--- config.mk ---
export PLATFORM = asap7
export DESIGN_NAME = step_sequencer
export DESIGN_NICKNAME = d
export VERILOG_FILES = /design/src/rtl/cpu_ctrl_pkg.sv /design/src/rtl/last_step_lut.sv /design/src/rtl/step_sequencer.sv
export SDC_FILE = /design/constraint.sdc
export NUM_CORES = 1
export LEC_CHECK = 0
export BUFFER_PORTS_ARGS = -buffer_cell BUFx4_ASAP7_75t_R
export CAP_MARGIN = 20
export CORE_ASPECT_RATIO = 0.6
export CORE_UTILIZATION = 59
export CORNER = BC
export DETAILED_ROUTE_END_ITERATION = 10
export PLACE_DENSITY = 0.9
export SYNTH_ARGS = -nofsm -noshare
export SYNTH_HDL_FRONTEND = slang
export SYNTH_HIERARCHICAL = 1
export SYNTH_MINIMUM_KEEP_SIZE = 0
export SYNTH_SLANG_ARGS = --single-unit
--- constraint.sdc ---
# times in ps, capacitances in fF
create_clock -name Clk -period 560 [get_ports Clk]
set_input_delay 0 -clock Clk [delete_from_list [all_inputs] [get_ports Clk]]
set_output_delay 0 -clock Clk [all_outputs]
set_load 2 [all_outputs]
--- src/rtl/cpu_ctrl_pkg.sv ---
// Shared control constants for the multicycle 16-bit core: run-control state
// encoding, opcode classes and step numbers.
package cpu_ctrl_pkg;

    localparam logic [1:0] ST_IDLE   = 2'd0;
    localparam logic [1:0] ST_RUN    = 2'd1;
    localparam logic [1:0] ST_PAUSED = 2'd2;
    localparam logic [1:0] ST_HALTED = 2'd3;

    localparam logic [4:0] OP_SYS  = 5'b11100;
    localparam logic [4:0] OP_ST   = 5'b00101;
    localparam logic [4:0] OP_GRP6 = 5'b00110;
    localparam logic [4:0] OP_LD0  = 5'b00011;
    localparam logic [4:0] OP_LD1  = 5'b00100;

    // Sub-opcodes carried in instruction bits [1:0].
    localparam logic [1:0] SYS_HALT = 2'b01;
    localparam logic [1:0] GRP6_CMP = 2'b01;
    localparam logic [1:0] GRP6_ST  = 2'b00;

    localparam logic [2:0] STEP_FETCH = 3'd0;
    localparam logic [2:0] STEP_DEC   = 3'd1;
    localparam logic [2:0] STEP_EXE   = 3'd2;
    localparam logic [2:0] STEP_MEM   = 3'd3;
    localparam logic [2:0] STEP_WB    = 3'd4;
    localparam logic [2:0] STEP_BAD   = 3'd7;

    typedef struct packed {
        logic [2:0] last_step;
        logic       is_mem;
        logic       is_halt;
    } step_info_t;

    // Jumps and branches occupy the whole upper opcode half except the SYS group.
    function automatic logic is_jump_class(input logic [4:0] ins_m);
        return ins_m[4] && (ins_m != OP_SYS);
    endfunction

endpackage

--- src/rtl/last_step_lut.sv ---
// Decodes the final step number and memory/halt class of the instruction
// held in the instruction register.
module last_step_lut
    import cpu_ctrl_pkg::*;
(
    input  logic [4:0] InsM,
    input  logic [1:0] InsL,
    output logic [2:0] LastStep,
    output logic       IsMem,
    output logic       IsHalt
);

    step_info_t info;

    always_comb begin
        info.last_step = STEP_WB;
        info.is_mem    = 1'b0;
        info.is_halt   = 1'b0;
        if (InsM == OP_SYS) begin
            if (InsL == SYS_HALT) begin
                info.last_step = STEP_EXE;
                info.is_halt   = 1'b1;
            end else begin
                info.last_step = STEP_DEC;
            end
        end else if (is_jump_class(InsM)) begin
            info.last_step = STEP_DEC;
        end else if ((InsM == OP_GRP6) && (InsL == GRP6_CMP)) begin
            info.last_step = STEP_EXE;
        end else if ((InsM == OP_ST) || ((InsM == OP_GRP6) && (InsL == GRP6_ST))) begin
            info.last_step = STEP_MEM;
            info.is_mem    = 1'b1;
        end else if ((InsM == OP_LD0) || (InsM == OP_LD1)) begin
            info.last_step = STEP_WB;
            info.is_mem    = 1'b1;
        end
    end

    assign LastStep = info.last_step;
    assign IsMem    = info.is_mem;
    assign IsHalt   = info.is_halt;

endmodule

--- src/rtl/step_sequencer.sv ---
// Per-instruction step counter with halt/resume/single-step run control and
// a retired-instruction counter.
module step_sequencer
    import cpu_ctrl_pkg::*;
#(
    parameter int RETIRE_W = 16
) (
    input  logic                Clk,
    input  logic                Rst,
    input  logic                Start,
    input  logic                StepMode,
    input  logic                StepReq,
    input  logic                MemReady,
    input  logic [4:0]          InsM,
    input  logic [1:0]          InsL,
    output logic [2:0]          Cnt,
    output logic                Running,
    output logic                Halted,
    output logic                Retire,
    output logic [RETIRE_W-1:0] RetireCount,
    output logic [1:0]          DbgState
);

    localparam logic [RETIRE_W-1:0] RETIRE_ONE = {{(RETIRE_W-1){1'b0}}, 1'b1};

    logic [1:0] state;
    logic [1:0] state_nxt;
    logic [2:0] cnt_nxt;
    logic       retire_nxt;

    logic [2:0] last_step;
    logic       is_mem;
    logic       is_halt;

    logic stall;
    logic at_last;
    logic complete;

    last_step_lut u_lut (
        .InsM     (InsM),
        .InsL     (InsL),
        .LastStep (last_step),
        .IsMem    (is_mem),
        .IsHalt   (is_halt)
    );

    // Step 0 waits on the instruction fetch; memory-class step 3 waits on data.
    assign stall = !MemReady &&
                   ((Cnt == STEP_FETCH) || ((Cnt == STEP_MEM) && is_mem));
    // The decode is meaningless during fetch, so step 0 is never a last step.
    assign at_last  = (Cnt != STEP_FETCH) && (Cnt == last_step);
    assign complete = (state == ST_RUN) && at_last && !stall;

    always_comb begin
        state_nxt  = state;
        cnt_nxt    = Cnt;
        retire_nxt = 1'b0;
        if (Cnt == STEP_BAD) begin
            state_nxt = ST_IDLE;
            cnt_nxt   = STEP_FETCH;
        end else begin
            case (state)
                ST_IDLE: begin
                    cnt_nxt = STEP_FETCH;
                    if (Start) state_nxt = ST_RUN;
                end
                ST_RUN: begin
                    if (complete) begin
                        cnt_nxt    = STEP_FETCH;
                        retire_nxt = 1'b1;
                        if (is_halt)       state_nxt = ST_HALTED;
                        else if (StepMode) state_nxt = ST_PAUSED;
                    end else if (!stall) begin
                        cnt_nxt = Cnt + 3'd1;
                    end
                end
                ST_PAUSED: begin
                    cnt_nxt = STEP_FETCH;
                    if (StepReq || !StepMode) state_nxt = ST_RUN;
                end
                ST_HALTED: begin
                    cnt_nxt = STEP_FETCH;
                    if (Start) state_nxt = ST_RUN;
                end
            endcase
        end
    end

    always_ff @(posedge Clk or posedge Rst) begin
        if (Rst) begin
            state       <= ST_IDLE;
            Cnt         <= STEP_FETCH;
            Retire      <= 1'b0;
            RetireCount <= '0;
        end else begin
            state  <= state_nxt;
            Cnt    <= cnt_nxt;
            Retire <= retire_nxt;
            if (retire_nxt) RetireCount <= RetireCount + RETIRE_ONE;
        end
    end

    assign Running  = (state == ST_RUN);
    assign Halted   = (state == ST_HALTED);
    assign DbgState = state;

endmodule

Yosys cells after proc, flatten, opt, wreduce, memory -nomap -nowiden. Cells that the tools add are included.

Register bits: 22. Bits in latches: 0. Memory bits (writable): 0. ROM bits: 0. Input port bits: 13. Output and inout bits: 24. Memories: 0.

$add $sub $neg: 2. Multipliers: 0. Div/mod/pow operators: 0. Order comparisons: 0. Equal/unequal tests: 18. Shifts and indexed selects: 0. Multiplexer cells: 25. Bitwise operators: 0. Reductions and logical operators: 22.

Operators with widths (count): 3-bit two-way mux (6); 16-bit by 1-bit adder with 16-bit output (second input constant) (1); 5-bit by 3-bit == test with 1-bit output (second input constant) (3); 2-bit two-way mux (7); 1-bit two-way mux (9); 1-bit logical AND (8); 4-bit by 2-bit inequality test with 1-bit output (second input constant) (2); 3-bit by 1-bit inequality test with 1-bit output (second input constant) (2); 2-bit case mux with 3 select lines (1); 3-bit case mux with 2 select lines (1); 5-bit by 2-bit == test with 1-bit output (second input constant) (1); 5-bit == test (second input constant) (1); 5-bit inequality test (second input constant) (1); 2-bit by 1-bit == test with 1-bit output (second input constant) (2); 2-bit == test (second input constant) (2); 2-bit logical NOT (2); 1-bit logical OR (4); 4-bit two-way mux (1); 4-bit AND reduction (1); 3-bit by 1-bit adder with 3-bit output (second input constant) (1); 3-bit by 2-bit == test with 1-bit output (second input constant) (1); 3-bit == test (1); 3-bit == test (second input constant) (1); 1-bit logical NOT (3); other kinds (5) (5).

Logic depth before layout (Yosys ltp). Gate-level depths: netlist of run 1.

Depth in word-level cells: 15. Gate-level depth with buffers: 10. Depth with buffers taken out: 9.

By module. Netlist of run 1, hierarchy kept.

By module, submodules not included: step_sequencer (instances 1, cells an instance 128, area an instance 18.735 sq um); last_step_lut (instances 1, cells an instance 20, area an instance 1.997 sq um).

Least setup slack after synthesis of run 1. Ideal clock, no wire load.

Kind: register to register. From: reg RetireCount[0]. To: reg RetireCount[12]. Data arrival time: 189.9 ps. Data required time: 544.7 ps. Slack: 354.8 ps. Cell stages (with the launch flop): 6. Buffers on the path: 0. Cell sequence: DFFASRHQNx1 -> OR4x1 -> OR5x1 -> OR2x2 -> OR5x1 -> XNOR2x1.

Longest elaborated chain between the ends: 1.

Ends and longest elaborated chain: start, declared (line step_sequencer.sv:20) `output logic [RETIRE_W-1:0] RetireCount,`; start signal, assigned (line step_sequencer.sv:99) `if (retire_nxt) RetireCount <= RetireCount + RETIRE_ONE;`; 16-bit by 1-bit adder with 16-bit output (line step_sequencer.sv:99).

Every way passes these cells. A chain may end at the register's enable or synchronous reset.

Worst setup path after layout of run 1.
From: reg Cnt[0]. To: reg RetireCount[3].

Longest elaborated chain between the ends: 9. Elaborated cells on any way between the ends: 15. Classes of those cells: eq/ne (3); mux (3); reduce/logical (9).

Ends and longest elaborated chain: start, declared (line step_sequencer.sv:16) `output logic [2:0] Cnt,`; start signal, assigned (line step_sequencer.sv:97) `Cnt <= cnt_nxt;`; 3-bit by 2-bit == test with 1-bit output (line step_sequencer.sv:49) `((Cnt == STEP_FETCH) || ((Cnt == STEP_MEM) && is_mem));`; 1-bit logical AND (line step_sequencer.sv:49); 1-bit logical OR (line step_sequencer.sv:49); 1-bit logical AND (line step_sequencer.sv:48) `assign stall = !MemReady &&`; 1-bit logical NOT; 1-bit logical AND (line step_sequencer.sv:52) `assign complete = (state == ST_RUN) && at_last && !stall;`; 1-bit two-way mux (line step_sequencer.sv:68) `if (complete) begin`; 1-bit two-way mux (line step_sequencer.sv:62) `case (state)`; 1-bit two-way mux (*) (line step_sequencer.sv:58) `if (Cnt == STEP_BAD) begin`.

Every way passes the cells marked *; elsewhere a longest branch is shown, timed or not.

==> impl_metrics.py, run 1 <==
metrics = {
    "cells_and_area": {
        "area_delta_synth_final_pct": 25.2,
        "fillCellCount": 166,
        "drive_gt1_share_pct": 37.3,
        "antenna_cells": 0,
        "multi_input_area_um2": 10.5,
        "regArea_um2": 8.34,
        "nets": 218,
        "fin_area_um2": 26.0,
    },
    "outcome": {
        "status": "finished, final reports clean",
    },
    "worst_hold_path": {
        "hp-class": "input port to flip-flop",
        "whs_path_depth": 4,
    },
    "route": {
        "via_per_inst": 6.61,
        "wl_per_cell_um": 1.67,
        "wl_um": 393,
        "dr_wl_m3_um": 189,
        "route.m4.wl_um": 50,
        "drt_iter0_markers": 34,
        "antenna_left": 0,
        "vias": 1560,
        "wl_m2_um": 133,
        "firstDrtPassIters": 2,
        "drc_errors": 0,
    },
    "place": {
        "port_buffers": 36,
        "gp_congestion": 0.536,
        "dp_hpwl_um": 324,
        "dpl_cell_area_um2": 25.6,
    },
    "synthesis": {
        "yosysSeqAreaShare_pct": 40.2,
        "async_flop_share_pct": 100,
        "synthFlopType": "DFFASRHQNx1",
        "netlist_area_um2": 20.7,
        "ys_warn_count": 33,
        "synth.distinct_cells": 26,
        "synth_seq_cells": 22,
        "synthCells": 148,
        "syn_area_per_cell_um2": 0.140,
    },
    "clocking": {
        "clk_root_buffer_cell": "BUFx2",
        "post-cts-setup-buffers": 0,
        "path_clk_slew_ps": 31,
        "insertion_delay_ps": 37,
        "htreeDepth": 1,
        "clk_path_buf_depth": 2,
        "cts.sinks": 22,
        "cts_resized": 0,
        "cts_tree": "done",
        "cts_buffers": 3,
        "hold_buffers": 1,
    },
    "setup_path": {
        "start_kind": "flip-flop",
        "required_ps": 585,
        "cp.arrival_ps": 275,
        "max_stage_delay_ps": 63,
        "worstPathMaxFanout": 21,
        "crit_slowest_cell": "DFFASRHQNx1",
        "critPathKind": "flip-flop to flip-flop",
        "cp_cell_sequence": "NOR2x1 > AND4x1 > OR3x1 > OR5x1 > XNOR2x2",
        "end_kind": "flip-flop",
        "worstRegToRegCells": 5,
        "reg2reg_slack_ps": 309,
    },
    "sta": {
        "clock_skew_ps": 5.30,
        "post-route-period-util_pct": 44.8,
        "slew_viol_final": 0,
        "setup_viol": 0,
        "period_needed_ps": 251,
        "tightest_slew_ps": 131,
        "finalHoldViolCount": 0,
        "max_freq_mhz": 3990,
        "setup_tns_ps": 0,
        "rsz0062_at_grt": "false",
        "relSlewSlack_pct": 59.1,
    },
    "power": {
        "p_clk_share_pct": 11.8,
        "switching_share_pct": 39.4,
        "seqPwrFrac_pct": 34.2,
        "combPwrFrac_pct": 54.0,
        "irDropWorstVdd_uv": 2370,
        "powerDensity_nw_per_um2": 8950,
        "p_total_uw": 232,
        "leakagePower_nw": 14.2,
        "switchingPower_uw": 91.6,
        "intPower_uw": 141,
    },
    "global_route": {
        "grt_pass1_wl_um": 650,
        "grt_usage_pct": 8.00,
        "overflow": 0,
        "grt_pass1_vias": 1435,
        "grt_max_degree": 23,
    },
    "floorplan": {
        "initial_core_util_pct": 63.0,
        "coreArea_um2": 32.9,
        "dieArea_um2": 63.6,
        "ios": 37,
        "dieWidth_um": 9.65,
        "rows": 16,
        "die_height_um": 6.59,
    },
    "job": {
        "maxCapViolations": 0,
    },
}
[final cells by class]
class	instances	area share, %
clock buffers	3	0.843
clock inverters	1	0.281
inverters	27	4.61
multi-input cells	92	40.4
flip-flops and latches	22	32.1
well taps	32	3.60
tie cells	22	3.71
repair buffers	37	14.4
[critical path, delay by kind of cell (launching register included)]
family        cells  cell delay (ps)
xor+xnor          1               22
flops             1               63
simple gates      4              152
[sequential cells by signal, indices dropped and copies added (netlist names)]
register     flops
RetireCount     16
Cnt              3
DbgState         2
Retire           1
[synth_stat cells, types with 3 or more instances]
cell type    count  area share (%)
INVx1           26             5.5
DFFASRHQNx1     22              40
OR3x1           11             4.6
XNOR2x1         11             9.3
OR5x1            8             4.5
XNOR2x2          8             6.2
AND2x2           7             3.0
NOR2x1           7             3.0
OR2x2            6             2.5
OR4x1            6             3.0
OA211x2          5             2.8
AND3x1           4             1.7
AO21x1           4             1.7
OA21x2           4             2.0
BUFx6f           3             2.1
[kinds of logic after synthesis]
logic type / count (synthesis) / share of synthesized area, %
flip-flops: 22 / 40.2
AND/OR/NAND/NOR: 56 / 26.4
XOR/XNOR: 19 / 15.5
other: 1 / 0.211
AO/OA/AOI/OAI: 17 / 8.65
buffers and inverters: 33 / 9.00
[power groups by stage]
| stage | logic [mW] | clock network, mW | registers, mW |
|---|---|---|---|
| after global routing | 0.130 | 0.0291 | 0.0805 |
| after CTS | 0.126 | 0.0277 | 0.0793 |
| after global placement | 0.123 | 0 | 0.0798 |
| after floorplan | 0.105 | 0 | 0.0724 |
| final | 0.126 | 0.0274 | 0.0794 |
| after detailed placement | 0.125 | 0 | 0.0807 |
[through the flow]
stage | util (%) | worst slack (ps) | hold slack (ps) | cells
2_1_floorplan | - | 355 | 16.2 | 169
3_3_place_gp | 77.8 | 305 | 40.0 | 231
3_5_place_dp | 77.8 | 299 | 41.2 | 231
4_1_cts | 78.9 | 312 | 0.818 | 236
5_1_grt | 78.9 | 306 | 1.85 | 236
6_report | 78.9 | 309 | 2.49 | 236
[worst paths after layout]
path / to / startpoint
worst max-delay path: RetireCount[3] / Cnt[0]
max in group asynchronous: RetireCount[2] / Rst
min in group asynchronous: RetireCount[12] / Rst
worst min-delay path: Cnt[1] / MemReady
worst min register to register: RetireCount[15] / RetireCount[15]
worst max register to register: RetireCount[3] / Cnt[0]
[cells in the final DEF (no fill, tap or decap)]
master        n
NAND2x1       2
OR5x1         8
AO21x2        1
INVx3         1
OR3x1        11
OAI21x1       1
BUFx4        36
TIEHIx1      22
AND2x2        7
AND3x4        1
BUFx2         4
INVx2         1
AOI21x1       2
OA21x2        4
OR4x1         6
OA211x2       5
AO21x1        4
XNOR2x1      11
AND3x1        4
NOR2x1        7
OR2x2         6
NOR2x2        2
DFFASRHQNx1  22
XNOR2x2       8
AND4x1        2
INVx1        26
[per-layer routing]
metal  share of wire [%]  global-route usage (%)
M6                     0                       0
M4                    13                    3.26
M7                     0                       0
M3                    48                    16.2
M5                   4.8                    1.69
M2                    34                    18.0
No activity file was read; power rests on OpenSTA's default activity.
==> inputs of run 2 (changes only) <==
ABC_AREA = 1   (was unset)
CORE_UTILIZATION = 52   (was 59)
PLACE_DENSITY = 0.81   (was 0.9)
clock period = 220 ps   (was 560 ps; I/O delays follow)
==> run 2 against run 1 <==
Hold slack lost 2.4 ps. Sequential cell count is the same. Largest cell class unchanged. Register-to-register slack got worse by 300 ps. Worst setup slack worse by 300 ps.
==> impl_metrics.py, run 2 <==
metrics = {
    "route": {
        "wl_um": 493,
        "drt_iter0_markers": 24,
        "wl_m2_um": 227,
        "vias": 1966,
        "route.m4.wl_um": 44,
        "firstDrtPassIters": 2,
        "via_per_inst": 5.85,
        "dr_wl_m3_um": 207,
        "drc_errors": 0,
        "wl_per_cell_um": 1.47,
        "antenna_left": 0,
    },
    "sta": {
        "post-route-period-util_pct": 96.0,
        "max_freq_mhz": 4730,
        "holdWs_ps": 0.0423,
        "relSlewSlack_pct": 56.5,
        "rsz0062_at_grt": "false",
        "setup_tns_ps": 0,
        "setup_viol": 0,
        "period_needed_ps": 211,
        "tightest_slew_ps": 139,
        "clock_skew_ps": 3.43,
        "slew_viol_final": 0,
        "finalHoldViolCount": 0,
    },
    "synthesis": {
        "synthFlopType": "DFFASRHQNx1",
        "syn_area_per_cell_um2": 0.131,
        "synthXorXnorAreaFrac_pct": 10.3,
        "synth_seq_cells": 22,
        "synth.distinct_cells": 28,
        "yosys.area_share.simple_pct": 41.7,
        "synthCells": 226,
        "netlist_area_um2": 29.6,
        "synth_comb_area_leader": "simple AND/OR/NAND/NOR gates",
        "synth_compound_area_share_pct": 11.5,
        "synth_top_area_share_pct": 28.2,
        "yosysMostFrequentCell": "NAND2x1",
        "yosysSeqAreaShare_pct": 28.2,
        "yosys.area.top_type": "DFFASRHQNx1",
        "yosys.area_share.adder_pct": 0,
        "yosys-top-cells-area": "DFFASRHQNx1 (28%), NAND2x2 (12%), NAND2x1 (11%), XOR2x2 (9.8%), NOR2x1 (6.8%)",
        "ys_warn_count": 33,
        "async_flop_share_pct": 100,
        "synth_commonest_cells": "NAND2x1 (36), INVx1 (29), NAND2x2 (24)",
    },
    "clocking": {
        "cts_tree": "done",
        "post-cts-setup-buffers": 0,
        "clk_root_buffer_cell": "BUFx2",
        "cts_buffers": 3,
        "cts.sinks": 22,
        "htreeDepth": 1,
        "insertion_delay_ps": 36,
        "path_clk_slew_ps": 29,
        "cts_resized": 0,
        "hold_buffers": 0,
        "clk_path_buf_depth": 2,
    },
    "floorplan": {
        "initial_core_util_pct": 53.9,
        "die_height_um": 7.84,
        "ios": 37,
        "dieWidth_um": 11.7,
        "dieArea_um2": 92.0,
        "rows": 21,
        "coreArea_um2": 54.8,
    },
    "global_route": {
        "grt_pass1_vias": 1871,
        "top_usage_layer": "M2",
        "grt_max_degree": 23,
        "m2_usage_pct": 18.6,
        "overflow": 0,
        "grtUsagem4_pct": 2.80,
        "grt_util_m3_pct": 12.3,
        "grt_usage_pct": 7.14,
        "grt_pass1_wl_um": 844,
    },
    "cells_and_area": {
        "regArea_um2": 8.34,
        "multi_input_area_um2": 18.8,
        "final_cell_mix": "NAND2x1 (36), BUFx4 (36), INVx1 (29)",
        "utilization_pct": 66.2,
        "area_delta_synth_final_pct": 22.7,
        "top_register": "RetireCount",
        "drive_gt1_share_pct": 43.2,
        "nets": 308,
        "antenna_cells": 0,
        "largest_reg_flops": 16,
        "fillCellCount": 285,
    },
    "outcome": {
        "status": "finished, final reports clean",
    },
    "place": {
        "dp_hpwl_um": 431,
        "gp_congestion": 0.509,
        "port_buffers": 36,
    },
    "setup_path": {
        "end_kind": "flip-flop",
        "cp.arrival_ps": 234,
        "required_ps": 243,
        "worstPathMaxFanout": 7,
        "critPathKind": "flip-flop to flip-flop",
        "start_kind": "flip-flop",
    },
    "worst_hold_path": {
        "hp-class": "input port to asynchronous set/reset pin",
    },
    "job": {
        "maxCapViolations": 0,
    },
    "power": {
        "powerDensity_nw_per_um2": 18100,
        "irDropWorstVdd_uv": 9040,
        "leakagePower_nw": 21.9,
    },
}
## run 2: metrics by stage
stage	instances	total power, mW	instance area [um2]	worst slack [ps]
floorplan	247	0.476	30.5	17.6
global placement	332	0.570	35.9	9.28
detailed placement	332	0.574	35.9	6.60
CTS	336	0.659	36.3	10.7
global route	336	0.679	36.3	2.78
finish	336	0.655	36.3	8.81
## run 2: cells by family (layout without fill, tap and decap cells)
kind of cell              after synthesis  after routing
buffers and inverters                  42             89
and+or+nand+nor                       112            112
other                                   1             22
DFF                                    22             22
xor gates and xnor gates               19             19
AOI/OAI and AO/OA                      30             30
## run 2: cell type report
cell class | instances | share of cell area (%)
timing repair buffer | 45 | 12.6
tie | 22 | 2.65
clock buffer | 4 | 1.09
tap | 42 | 3.38
inverter | 40 | 5.51
sequential | 22 | 23.0
multi-input combinational | 161 | 51.7
## run 2: path summary, 6_finish.rpt
kind / start / end / slack [ps] / depth (start not counted)
min reg2reg: RetireCount[14] / RetireCount[14] / 51 / 3
max reg2reg: Cnt[1] / RetireCount[2] / 9 / 8
max: Cnt[1] / RetireCount[2] / 9 / 8
min in group Clk: Start / DbgState[1] / 2 / 6
max in group asynchronous: Rst / RetireCount[10] / 197 / 2
min: Rst / Cnt[2] / 0.04 / 2
## run 2: power by group
group / switching, mW / internal, mW
Sequential: 0.0316 / 0.131
Clock: 0.0473 / 0.0390
Combinational: 0.224 / 0.183
## run 2: routing by layer
layer / share of wire (%) / vias to the layer above
M6: 0 / 0
M3: 42 / 95
M2: 46 / 1059
M1: - / 790
M7: 0 / -
M5: 2.8 / 0
M4: 8.9 / 22
## run 2: critical path: stages (launching register included)
cell,delay [ps]
DFFASRHQNx1,62
XNOR2x2,35
INVx1,8
OA21x2,25
NAND2x2,11
NOR2x2,14
BUFx6f,20
NAND2x2,9
NAND2x2,7
